**src/rtl/hazard_forward_unit.sv**
```systemverilog
// Forwarding and load-use hazard unit for a 5-stage pipeline: tracks the two instructions ahead of decode.
// Optional stall_count port/counter is built when HFU_STALL_COUNT_EN is defined.
module hazard_forward_unit (
   input  logic       clk,
   input  logic       rst,
   input  logic       dec_valid,
   input  logic [4:0] dec_Rn,
   input  logic [4:0] dec_Rm,
   input  logic [4:0] dec_Rd,
   input  logic       dec_Reg2Loc,
   input  logic       dec_RegWrite,
   input  logic       dec_MemRead,
   input  logic       dec_Move,
   input  logic       flush,
   output logic [1:0] forwardCondA,
   output logic [1:0] forwardCondB,
   output logic       stall
`ifdef HFU_STALL_COUNT_EN
   ,
   output logic [15:0] stall_count
`endif
);

   localparam logic [1:0] KIND_ALU  = 2'd0;
   localparam logic [1:0] KIND_LOAD = 2'd1;
   localparam logic [1:0] KIND_MOV  = 2'd2;

   localparam logic [1:0] FWD_REGFILE = 2'b00;
   localparam logic [1:0] FWD_ALU     = 2'b01;
   localparam logic [1:0] FWD_WB      = 2'b10;
   localparam logic [1:0] FWD_MOV     = 2'b11;

   localparam logic [4:0] ZERO_REG = 5'd31;

   logic       s1_valid;
   logic [4:0] s1_dest;
   logic       s1_wr;
   logic [1:0] s1_kind;

   logic       s2_valid;
   logic [4:0] s2_dest;
   logic       s2_wr;
   logic [1:0] s2_kind;

   logic [4:0] src_a;
   logic [4:0] src_b;
   logic       s1_prod;
   logic       s2_prod;
   logic       a_hit_s1;
   logic       a_hit_s2;
   logic       b_hit_s1;
   logic       b_hit_s2;
   logic       load_hit;
   logic [1:0] dec_kind;

   function automatic logic [1:0] kind_of(input logic move, input logic mem_read);
      if (move)
         return KIND_MOV;
      else if (mem_read)
         return KIND_LOAD;
      else
         return KIND_ALU;
   endfunction

   // Youngest producer wins; a load in S1 yields no forward code (handled as a stall).
   function automatic logic [1:0] fwd_code(input logic hit_s1, input logic hit_s2,
                                           input logic [1:0] kind_s1);
      if (hit_s1) begin
         case (kind_s1)
            KIND_ALU: return FWD_ALU;
            KIND_MOV: return FWD_MOV;
            default:  return FWD_REGFILE;
         endcase
      end
      else if (hit_s2)
         return FWD_WB;
      else
         return FWD_REGFILE;
   endfunction

   assign dec_kind = kind_of(dec_Move, dec_MemRead);

   always_comb begin
      src_a = dec_Rn;
      src_b = dec_Reg2Loc ? dec_Rm : dec_Rd;

      s1_prod = s1_valid && s1_wr && (s1_dest != ZERO_REG);
      s2_prod = s2_valid && s2_wr && (s2_dest != ZERO_REG);

      a_hit_s1 = s1_prod && (src_a != ZERO_REG) && (src_a == s1_dest);
      a_hit_s2 = s2_prod && (src_a != ZERO_REG) && (src_a == s2_dest);
      b_hit_s1 = s1_prod && (src_b != ZERO_REG) && (src_b == s1_dest);
      b_hit_s2 = s2_prod && (src_b != ZERO_REG) && (src_b == s2_dest);

      load_hit = dec_valid && (s1_kind == KIND_LOAD) && (a_hit_s1 || b_hit_s1);
   end

   // Flush beats the load-use stall; reset forces everything quiet immediately.
   always_comb begin
      stall        = load_hit && !flush && !rst;
      forwardCondA = FWD_REGFILE;
      forwardCondB = FWD_REGFILE;
      if (dec_valid && !load_hit && !rst) begin
         forwardCondA = fwd_code(a_hit_s1, a_hit_s2, s1_kind);
         forwardCondB = fwd_code(b_hit_s1, b_hit_s2, s1_kind);
      end
   end

   always_ff @(posedge clk or posedge rst) begin
      if (rst) begin
         s1_valid <= 1'b0;
         s1_dest  <= 5'd0;
         s1_wr    <= 1'b0;
         s1_kind  <= KIND_ALU;
         s2_valid <= 1'b0;
         s2_dest  <= 5'd0;
         s2_wr    <= 1'b0;
         s2_kind  <= KIND_ALU;
      end
      else if (flush) begin
         s1_valid <= 1'b0;
         s2_valid <= 1'b0;
      end
      else begin
         s2_valid <= s1_valid;
         s2_dest  <= s1_dest;
         s2_wr    <= s1_wr;
         s2_kind  <= s1_kind;
         if (stall) begin
            s1_valid <= 1'b0;
            s1_dest  <= 5'd0;
            s1_wr    <= 1'b0;
            s1_kind  <= KIND_ALU;
         end
         else begin
            s1_valid <= dec_valid;
            s1_dest  <= dec_Rd;
            s1_wr    <= dec_RegWrite;
            s1_kind  <= dec_kind;
         end
      end
   end

`ifdef HFU_STALL_COUNT_EN
   // Saturating count of stall cycles; stall is already low whenever flush is high.
   always_ff @(posedge clk or posedge rst) begin
      if (rst)
         stall_count <= 16'd0;
      else if (stall && (stall_count != 16'hFFFF))
         stall_count <= stall_count + 16'd1;
   end
`endif

   // The bubble inserted by a stall guarantees a load never stalls decode twice.
   a_single_stall: assert property (@(posedge clk) disable iff (rst) stall |=> !stall);
   a_flush_no_stall: assert property (@(posedge clk) disable iff (rst) flush |-> !stall);
   a_idle_quiet: assert property (@(posedge clk) disable iff (rst)
      !dec_valid |-> (forwardCondA == FWD_REGFILE && forwardCondB == FWD_REGFILE && !stall));

endmodule

```
**config.mk**
```make
export PLATFORM = asap7
export DESIGN_NAME = hazard_forward_unit
export DESIGN_NICKNAME = d
export VERILOG_FILES = /design/src/rtl/hazard_forward_unit.sv
export SDC_FILE = /design/constraint.sdc
export NUM_CORES = 1
export LEC_CHECK = 0
export BUFFER_PORTS_ARGS = -buffer_cell BUFx2_ASAP7_75t_R
export CAP_MARGIN = 20
export CORE_UTILIZATION = 45
export CORNER = BC
export CTS_BUF_LIST = BUFx4_ASAP7_75t_R BUFx8_ASAP7_75t_R
export DETAILED_ROUTE_END_ITERATION = 7
export PLACE_DENSITY = 0.68
export SKIP_CTS_REPAIR_TIMING = 1
export SLEW_MARGIN = 20
export SYNTH_ARGS = -nofsm -noshare
export SYNTH_HDL_FRONTEND = slang
export SYNTH_SLANG_ARGS = --single-unit
```
**constraint.sdc**
```tcl
# times in ps, capacitances in fF
create_clock -name clk -period 795 [get_ports clk]
set_input_delay 238.5 -clock clk [delete_from_list [all_inputs] [get_ports clk]]
set_output_delay 238.5 -clock clk [all_outputs]
set_load 10 [all_outputs]
```
# Yosys cells after proc, flatten, opt, wreduce, memory -nomap -nowiden
# Index checks and enable logic that the tools add are counted.
# op_classes
n_eq_ne,10
n_reduce_logical,23
muxes,16
# op_table
operator,count
== test 5 bit,4
"inequality test 5 bit, second input constant",4
logical AND 1 bit,18
2-to-1 mux 2 bit,8
2-to-1 mux 5 bit,2
2-to-1 mux 1 bit,5
one-hot mux 2 bit (2 select lines),1
zero test 1 bit,3
"== test 2 x 1 -> 1 bit, second input constant",1
"== test 2 bit, second input constant",1
zero test 2 bit,1
logical OR 1 bit,1
# totals
out_inout_bits,5
reg_bits,16
wordCells,56

# Logic depth before layout (Yosys ltp)
# Gate-level depths: netlist of the first run.
# depth
word_depth,10
mapped_depth,7
mapped_depth_nobuf,7

# Worst setup path before layout of the first run
# No wires, ideal clock.
# synth_path
path_kind,input to output
from,input dec_Reg2Loc
to,output stall
slack_ps,164.2
arrival_ps,392.3
path_buffers,0
required_ps,556.5
cell_stages,7
cell_sequence,AND2x2 AO21x2 XNOR2x2 AND4x1 OA21x2 OAI21x1 NOR2x1
# synth_between
elab_chain_len,8
word_cells_on_any_way,9
cone_classes,eq/ne: 2; mux: 1; reduce/logical: 6
# synth_rtl
item,line,source
from (decl),10,"input logic dec_Reg2Loc,"
2-to-1 mux 5 bit (*),85,src_b = dec_Reg2Loc ? dec_Rm : dec_Rd;
inequality test 5 bit,92,b_hit_s1 = s1_prod && (src_b != ZERO_REG) && (src_b == s1_dest);
logical AND 1 bit,92,
logical AND 1 bit (*),92,
logical OR 1 bit (*),95,load_hit = dec_valid && (s1_kind == KIND_LOAD) && (a_hit_s1 || b_hit_s1);
logical AND 1 bit (*),95,
logical AND 1 bit (*) (2 in series),100,stall = load_hit && !flush && !rst;
to (decl),17,output logic stall
# Every way passes the cells marked *; elsewhere a longest branch is shown, timed or not.

# Final worst setup path of the first run
# Same ends and word-level chain as after synthesis.

==> run metrics, run 1 <==
status=finished, final reports clean; commonest non-fill, non-tap cells in the layout=27 x BUFx2, 19 x XNOR2x2, 16 x DFFASRHQNx1, 16 x TIEHIx1, 15 x INVx1; Max transition margin=between 60% and 70%; detailed-route via count=between 1k and 1.5k; hold path depth=1; CTS sink count=16; total track usage=between 6 and 7%; Final Net Count=just under 200; Synth top area share=approximately a third; cts bufs inserted=3; Static Leakage=roughly 12 nW; die extent in x=8.36 um; Synth cell types=26; Final period util=83.8%; Initial Util=between 40% and 50%; violation count after the first detailed-routing iteration=29; Synth Instances=130; antenna-violating nets left=0; dpl cell area=22.0 sq um; Synth Flop Type=DFFASRHQNx1; number of H-tree levels=1; reg-to-reg setup timing slack=583 ps; Mapped Area=18.2 sq um; CTS clock-pin slew for the worst setup and hold paths=~14 ps; WL/cell=around 1.6 um; first-pass GRT wire length=587 um; post-layout instance area=22.4 sq um; CTS tree=done; synth warn=1; vias in the first global route=~1.3k; Hold Vio Cnt, Final=0; critical path peak fanout=10; adder-cell share of the synthesized area=0%; Non-Filler Instances=219; Routed WL=approximately 360 um; Data arrival, critical path=approximately 430 ps; r2r startpoint=s1_dest[4]; drt first pass iters=2; core area=about 39 sq um; commonest non-fill, non-tap cell in the layout=BUFx2; hold crit path type=reg2reg; gp weighted congestion=approximately 0.57; Bufs on Longest Clock Path=2; R2R Path End=s1_valid; port bufs=27; final worst path period need=approximately 670 ps; Worst-Skew Late Latency=between 30 and 40 ps; hold path startpoint=s1_valid; I/O pin count=28; DR vias/cell=between 6 and 7; Final Slew Violations=0; Antenna Cells=0; Layout Skew=~1.4 ps; Finish-stage setup viols=0; post-synthesis simple-gate area fraction=26.2%; Peak VDD IR=about 1.0 mV; Yosys top cell by area=DFFASRHQNx1; Root Driver=BUFx4; Worst EP required=around 560 ps; register area=roughly 6 sq um; Multi-input gate area=between 10 and 15 sq um; largest net degree at the start of global routing=24; compound-cell area share of the yosys netlist=a little under a fifth; hold endpoint=s2_valid; Setup TNS Final=0 ps; Worst Setup End Kind=output pin; CP Launch Type=primary input; placed cell count=about 220; Seq/Total Area, Yosys=about a third; RSZ-0062 raised after global routing=no; Residual DRC=0; register bit total from synthesis=16; xor and xnor fraction of the mapped netlist area=between 10% and 20%; post-placement worst setup slack=between 100 and 150 ps; Fillers=212; Max Cap Violations=0; critical path class=in2out; row cnt=23; reg2reg path depth=6; Cell Pwr Density=approximately 3500 nW/um^2; Area growth syn-to-layout=22.6%; layout cell share with drive strength beyond 1=around half; largest family of logic cells by synthesized area=simple AND/OR/NAND/NOR gates; Design Power=0.0771 mW; Slew @ Worst Pin=between 100 and 150 ps; Die Ht=~8.4 um; DP Wirelength=roughly 300 um; ys async rst share=100%; max frequency=roughly 1500 MHz; smallest setup slack after layout=around 130 ps; die area=69.9 sq um; Syn Area/Cell=between 0.1 and 0.15 sq um; top cells by area, synth=DFFASRHQNx1 33%, XNOR2x2 17%, AO22x2 6.4%; GRT overflow=0
## how the worst max path moves through the flow
stage | from | to | slack [ps] | cells after the start
after floorplan | dec_Reg2Loc | stall | 164 | 7
after global placement | dec_Reg2Loc | stall | 134 | 9
after detailed placement | dec_Reg2Loc | stall | 130 | 9
after CTS | dec_Reg2Loc | stall | 130 | 9
after global routing | dec_Reg2Loc | stall | 124 | 9
final | dec_Reg2Loc | stall | 129 | 9
## power by group
part / internal, mW / switching [mW]
Clock: 0.00907 / 0.00880
Combinational: 0.0168 / 0.0115
Sequential: 0.0271 / 0.00386
Total: 0.0530 / 0.0242
## state kept, by name, summed over array words and instances (netlist names)
signal    cells
s2_valid      1
s1_dest       5
s2_dest       5
s1_wr         1
s2_wr         1
s1_valid      1
s1_kind       2
## routing by layer
metal	global-route usage (%)	routed length (um)	vias up
M7	0	0	-
M5	3.05	24	0
M2	14.2	130	717
M6	0	0	0
M1	-	-	519
M4	1.51	25	25
M3	14.2	180	86
## layout make-up
class                   instances  area share [%]
clock buffers                   3            1.37
inverters                      16            3.26
multi-input cells              95            50.3
flip-flops and latches         16            27.1
well taps                      46            6.00
tie cells                      16            3.13
repair buffers                 27            8.81
## stage by stage
step | hold WS (ps) | util (%)
6_report | 38.3 | 57.0
5_1_grt | 40.1 | 57.0
4_1_cts | 38.4 | 57.0
3_5_place_dp | 38.0 | 56.2
3_3_place_gp | 37.6 | 56.2
2_1_floorplan | 35.8 | -
## synthesized netlist by cell type, types with 4 or more instances
master       number
XNOR2x2          19
DFFASRHQNx1      16
INVx1            15
AND2x2           12
OA21x2            9
AO22x2            8
AND3x1            7
NAND2x1           7
OR4x1             4
OR5x1             4
## critical path, stage by stage
cell,delay (ps)
BUFx2,19
AND2x2,19
AO21x2,20
XNOR2x2,21
AND4x1,22
OA21x2,23
OAI21x1,23
NOR2x1,11
BUFx2,27
## kinds of logic after synthesis
group,Yosys count
XOR/XNOR,19
AO/OA/AOI/OAI,28
AND/OR/NAND/NOR,48
flip-flops,16
buffers and inverters,18
other,1
Power figures use the tool's default switching activity.
==> run 2, diff against run 1 <==
--- a/config.mk
+++ b/config.mk
@@ -5,13 +5,14 @@
 export SDC_FILE = /design/constraint.sdc
 export NUM_CORES = 1
 export LEC_CHECK = 0
+export ABC_AREA = 1
 export BUFFER_PORTS_ARGS = -buffer_cell BUFx2_ASAP7_75t_R
 export CAP_MARGIN = 20
 export CORE_UTILIZATION = 45
 export CORNER = BC
 export CTS_BUF_LIST = BUFx4_ASAP7_75t_R BUFx8_ASAP7_75t_R
 export DETAILED_ROUTE_END_ITERATION = 7
-export PLACE_DENSITY = 0.68
+export PLACE_DENSITY = 0.67
 export SKIP_CTS_REPAIR_TIMING = 1
 export SLEW_MARGIN = 20
 export SYNTH_ARGS = -nofsm -noshare
==> constraint.sdc (replaced) <==
# times in ps, capacitances in fF
create_clock -name clk -period 670 [get_ports clk]
set_input_delay 201 -clock clk [delete_from_list [all_inputs] [get_ports clk]]
set_output_delay 201 -clock clk [all_outputs]
set_load 10 [all_outputs]
==> run metrics, run 2 <==
WL M2=174 um (+34%); Max Cap Violations=0 (unchanged); Static Leakage=15.2 nW (+25%); top post-synthesis cells by count=33 x NAND2x1, 31 x NOR2x1, 20 x INVx1, 16 x DFFASRHQNx1, 15 x OAI21x1; port bufs=27 (unchanged); RSZ-0062 raised after global routing=no; max frequency=between 1500 and 2000 MHz; status=finished, final reports clean; final worst path period need=slightly above 600 ps; core area=51.2 sq um (+30%); CTS sink count=16 (unchanged); Antenna Cells=0 (unchanged); commonest non-fill, non-tap cells in the layout=33 x NAND2x1, 31 x NOR2x1, 27 x BUFx2, 20 x INVx1; Initial Util=47.3% (+0.84 points); Worst Setup End Kind=output pin; grt M2 use=15.0% (+0.75 points); delay of the slowest critical-path stage=38 ps (+11 ps); Slowest cell on crit path=BUFx2; detailed-route via count=1591 (+18%); layout cell share with drive strength beyond 1=33.0% (-18 points); CTS tree=done; Final period util=90.8%; Peak VDD IR=0.886 mV (-15%); drt first pass iters=2 (unchanged); DR vias/cell=5.58 (-9.2%); Layout Skew=1.59 ps (+0.163 ps); Mapped Area=24.2 sq um (+33%); top cells by area, synth=DFFASRHQNx1 25%, NAND2x1 12%, NOR2x1 11%; Worst EP required=469 ps (-88 ps); cts bufs inserted=3 (unchanged); Multi-input gate area=15.9 sq um (+42%); critical path, cell by cell=BUFx2 > NAND2x1 > NAND2x2 > NOR2x1 > OAI21x1 > NOR2x2 > AOI21x1 > NOR3x2 > BUFx2; largest registers=s1_dest x5, s2_dest x5, s1_kind x2; vias in the first global route=1468 (+12%); Seq/Total Area, Yosys=25.1% (-8.2 points); synth warn=1 (unchanged); count leader, synth=NAND2x1; Synth Flop Type=DFFASRHQNx1; Worst-Skew Late Latency=38 ps (about the same); GRT overflow=0 (unchanged); WL/cell=1.45 um (-12%); DR WL M4=23 um (-8.0%); critical path peak fanout=10 (unchanged); post-placement worst setup slack=64.3 ps (-66.1 ps); Root Driver=BUFx4; GRT busiest layer=M2; M3 WL=201 um (+12%); number of H-tree levels=1 (unchanged); Yosys top cell by area=DFFASRHQNx1; Residual DRC=0 (unchanged); dpl cell area=27.6 sq um (+25%); Cell Pwr Density=3860 nW/um^2 (+12%); Synth top area share=25.1% (-8.2 points); total track usage=6.15% (-0.61 points); Data arrival, critical path=407 ps (-20 ps); CP Launch Type=primary input; I/O pin count=28 (unchanged); first-pass GRT wire length=681 um (+16%); Non-Filler Instances=285 (+30%); antenna-violating nets left=0 (unchanged); Setup TNS Final=0 ps (unchanged); CTS clock-pin slew for the worst setup and hold paths=15 ps (+2 ps); DP Wirelength=343 um (+14%); commonest non-fill, non-tap cell in the layout=NAND2x1; Hold Vio Cnt, Final=0 (unchanged); Bufs on Longest Clock Path=2 (unchanged); Finish-stage setup viols=0 (unchanged); row cnt=26 (+13%); critical path class=in2out; Final Net Count=257 (+30%); Slew @ Worst Pin=73.4 ps (-30.4 ps); smallest setup slack after layout=61.9 ps (-67.1 ps); Design Power=0.108 mW (+41%); Max transition margin=77.1% (+9.5 points); Synth Instances=194 (+49%); Routed WL=413 um (+15%); placed cell count=281 (+30%); largest net degree at the start of global routing=18 (-25%); Final Slew Violations=0 (unchanged); GR Layer Usage M4=1.08% (-0.43 points); hold crit path type=reg2reg; Synth cell types=27 (+3.8%); gp weighted congestion=0.516 (-9.3%); die area=87.1 sq um (+25%); Area growth syn-to-layout=16.1%; Syn Area/Cell=0.125 sq um (-11%); die extent in x=9.33 um (+12%); M3 Use GR=11.9% (-2.3 points); post-layout instance area=28.1 sq um (+26%); Fillers=287 (+35%); ys async rst share=100% (unchanged); violation count after the first detailed-routing iteration=5 (-83%); Die Ht=9.33 um (+12%); register area=6.07 sq um (unchanged); cell repeated most along the worst path=BUFx2; register bit total from synthesis=16 (unchanged)
-- run 2: cells by family (layout without fill, tap and decap cells) --
group                  count (synthesis)  in the layout  synth area share [%]
XOR/XNOR                              10             10                  6.63
buffers and inverters                 34             58                  9.04
other                                  1             16                 0.181
flip-flops                            16             16                  25.1
AO/OA/AOI/OAI                         29             29                  13.6
AND/OR/NAND/NOR                      104            104                  45.5
-- run 2: worst max-delay path: cells and delay by family --
kind | cells | cell delay (ps)
AOI/OAI and AO/OA | 2 | 31
and+or+nand+nor | 5 | 93
buffers and inverters | 2 | 73
-- run 2: worst paths after layout --
| path | from | end | slack (ps) | cells past startpoint |
|---|---|---|---|---|
| setup / recovery | dec_Reg2Loc | stall | 62 | 9 |
| hold / removal | s1_valid | s2_valid | 39 | 1 |
| setup reg to reg | s1_dest[3] | s1_dest[4] | 462 | 7 |
| hold reg to reg | s1_valid | s2_valid | 39 | 1 |
| max in group asynchronous | rst | s1_dest[4] | 476 | 3 |
| min in group asynchronous | rst | s1_kind[1] | 182 | 3 |
-- run 2: power breakdown --
| part | total [mW] | internal (mW) | leakage, nW | switching, mW |
|---|---|---|---|---|
| Combinational | 0.0421 | 0.0180 | 13.0 | 0.0241 |
| Sequential | 0.0367 | 0.0312 | 1.82 | 0.00554 |
| Clock | 0.0297 | 0.0174 | 0.381 | 0.0123 |
| Total | 0.108 | 0.0666 | 15.2 | 0.0419 |
-- run 2: layout make-up --
| class | count | area share (%) |
|---|---|---|
| timing repair buffer | 29 | 7.62 |
| multi-input combinational | 143 | 56.6 |
| tie | 16 | 2.49 |
| clock buffer | 4 | 1.71 |
| tap | 52 | 5.39 |
| sequential | 16 | 21.6 |
| inverter | 25 | 4.62 |
-- run 2: layer usage --
metal,share of wire [%],vias up
M1,-,654
M2,42,857
M3,49,66
M4,5.6,14
M5,3.1,0
M6,0,0
M7,0,-
-- run 2: stage by stage --
step / hold slack (ps) / utilization [%]
6_report: 38.6 / 54.9
5_1_grt: 39.5 / 54.9
4_1_cts: 38.4 / 54.9
3_5_place_dp: 38.1 / 54.0
3_3_place_gp: 38.0 / 54.0
2_1_floorplan: 35.3 / -
==> run 3, diff against run 2 <==
--- a/config.mk
+++ b/config.mk
@@ -5,14 +5,13 @@
 export SDC_FILE = /design/constraint.sdc
 export NUM_CORES = 1
 export LEC_CHECK = 0
-export ABC_AREA = 1
 export BUFFER_PORTS_ARGS = -buffer_cell BUFx2_ASAP7_75t_R
 export CAP_MARGIN = 20
 export CORE_UTILIZATION = 45
 export CORNER = BC
 export CTS_BUF_LIST = BUFx4_ASAP7_75t_R BUFx8_ASAP7_75t_R
 export DETAILED_ROUTE_END_ITERATION = 7
-export PLACE_DENSITY = 0.67
+export PLACE_DENSITY = 0.68
 export SKIP_CTS_REPAIR_TIMING = 1
 export SLEW_MARGIN = 20
 export SYNTH_ARGS = -nofsm -noshare
==> run metrics, run 3 (synthesized netlist as in run 1, its figures left out) <==
max frequency=1700 MHz (+3.1%); Layout Skew=1.47 ps (-0.124 ps); commonest non-fill, non-tap cells in the layout=27 x BUFx2, 19 x XNOR2x2, 16 x DFFASRHQNx1, 16 x TIEHIx1, 15 x INVx1; Final Slew Violations=0 (unchanged); WL/cell=1.64 um (+13%); Peak VDD IR=1.18 mV (+33%); first-pass GRT wire length=600 um (-12%); vias in the first global route=1337 (-8.9%); Cell Pwr Density=4380 nW/um^2 (+14%); M3 WL=177 um (-12%); critical path class=in2out; Hold Vio Cnt, Final=0 (unchanged); Die Ht=8.36 um (-10%); Final Net Count=199 (-23%); Root Driver=BUFx4; reg-to-reg setup timing slack=457 ps (-5 ps); I/O pin count=28 (unchanged); Max Cap Violations=0 (unchanged); hold_ws=37.3 ps (-1.30 ps); Slew @ Worst Pin=66.7 ps (-6.66 ps); CP Launch Type=primary input; Worst EP required=469 ps (about the same); drt first pass iters=2 (unchanged); row cnt=23 (-12%); Final period util=88.0% (-2.7 points); cts bufs inserted=3 (unchanged); die extent in x=8.36 um (-10%); final worst path period need=590 ps (-18.2 ps); number of H-tree levels=1 (unchanged); Switch Pwr=0.0295 mW (-30%); largest registers=s1_dest x5, s2_dest x5, s1_kind x2; port bufs=27 (unchanged); Worst-Skew Late Latency=37 ps (about the same); Residual DRC=0 (unchanged); DR WL M4=28 um (+22%); DP Wirelength=301 um (-12%); GRT overflow=0 (unchanged); Area growth syn-to-layout=24.1%; violation count after the first detailed-routing iteration=6 (+1); CTS sink count=16 (unchanged); Finish-stage setup viols=0 (unchanged); layout cell share with drive strength beyond 1=51.4% (+18 points); core area=39.2 sq um (-23%); Static Leakage=12.4 nW (-19%); Routed WL=362 um (-12%); combinational power share=34.0% (-4.8 points); antenna-violating nets left=0 (unchanged); DR vias/cell=6.17 (+11%); CTS clock-pin slew for the worst setup and hold paths=14 ps (about the same); Worst Setup End Kind=output pin; detailed-route via count=1364 (-14%); Internal=0.0696 mW (+4.5%); hold crit path type=reg2reg; Flop pwr share=37.0% (+3.2 points); WL M2=134 um (-23%); Data arrival, critical path=389 ps (-18 ps); status=finished, final reports clean; die area=69.9 sq um (-20%); Clk pwr share=28.9% (+1.5 points); critical path peak fanout=10 (unchanged); total track usage=6.89% (+0.74 points); Max transition margin=79.1% (+2.1 points); Sw Ratio=29.7% (-8.9 points); Setup TNS Final=0 ps (unchanged); largest net degree at the start of global routing=24 (+6); Bufs on Longest Clock Path=2 (unchanged); Antenna Cells=0 (unchanged); commonest non-fill, non-tap cell in the layout=BUFx2; Design Power=0.0991 mW (-8.7%); CTS tree=done; Initial Util=46.5% (-0.84 points); RSZ-0062 raised after global routing=no; gp weighted congestion=0.570 (+10%)
run 3: changes by cell type in the layout (fill, tap and decap cells not counted), moves of 7 or more:
| cell | delta |
|---|---|
| NOR2x1 | -28 |
| NAND2x1 | -26 |
| OAI21x1 | -14 |
| NAND2x2 | -11 |
| XNOR2x2 | +11 |
| OA21x2 | +9 |
| AND2x2 | +8 |
| AO22x2 | +8 |
| NOR2x2 | -7 |
run 3: stage by stage:
| step | setup slack [ps] | instance area (sq um) | instances | utilization [%] |
|---|---|---|---|---|
| 5_1_grt | 75.8 | 22.6 | 221 | 57.6 |
| 3_3_place_gp | 84.1 | 22.1 | 217 | 56.4 |
| 4_1_cts | 80.7 | 22.6 | 221 | 57.6 |
| 6_report | 80.2 | 22.6 | 221 | 57.6 |
| 3_5_place_dp | 81.0 | 22.1 | 217 | 56.4 |
| 2_1_floorplan | 114 | 18.9 | 145 | - |
run 3: power by group through the flow:
stage	clock, mW	sequential, mW	combinational [mW]
after floorplan	0	0.0365	0.0276
after global placement	0	0.0373	0.0333
after detailed placement	0	0.0374	0.0336
after CTS	0.0291	0.0367	0.0337
after global routing	0.0303	0.0369	0.0350
final	0.0287	0.0367	0.0337
run 3: cell type report:
class | instances | area (sq um)
Clock buffer | 4 | 0.481
Timing Repair Buffer | 28 | 2.06
Tap cell | 46 | 1.34
Tie cell | 16 | 0.700
Sequential cell | 16 | 6.07
Fill cell | 215 | 16.6
Inverter | 16 | 0.729
Multi-Input combinational cell | 95 | 11.2
run 3: critical path, stage by stage:
cell and delay, ps:
BUFx2 18, AND2x2 19, AO21x2 19, XNOR2x2 21, AND4x1 22, OA21x2 23, OAI21x1 23, NOR2x1 11
BUFx2 27
run 3: path summary, 6_finish.rpt:
kind | depth (start not counted) | from | end
max in group asynchronous | 3 | rst | s2_dest[0]
hold reg to reg | 1 | s1_valid | s2_valid
hold / removal | 1 | s1_valid | s2_valid
min in group asynchronous | 3 | rst | s1_wr
setup reg to reg | 6 | s1_dest[4] | s1_valid
setup / recovery | 9 | dec_Reg2Loc | stall
run 3: per-layer routing:
layer / vias up / part of all wire, % / track usage, %
M7: - / 0 / 0
M6: 0 / 0 / 0
M5: 0 / 5.8 / 3.05
M4: 27 / 7.7 / 1.39
M3: 84 / 49 / 14.3
M2: 731 / 37 / 14.9
M1: 522 / - / -
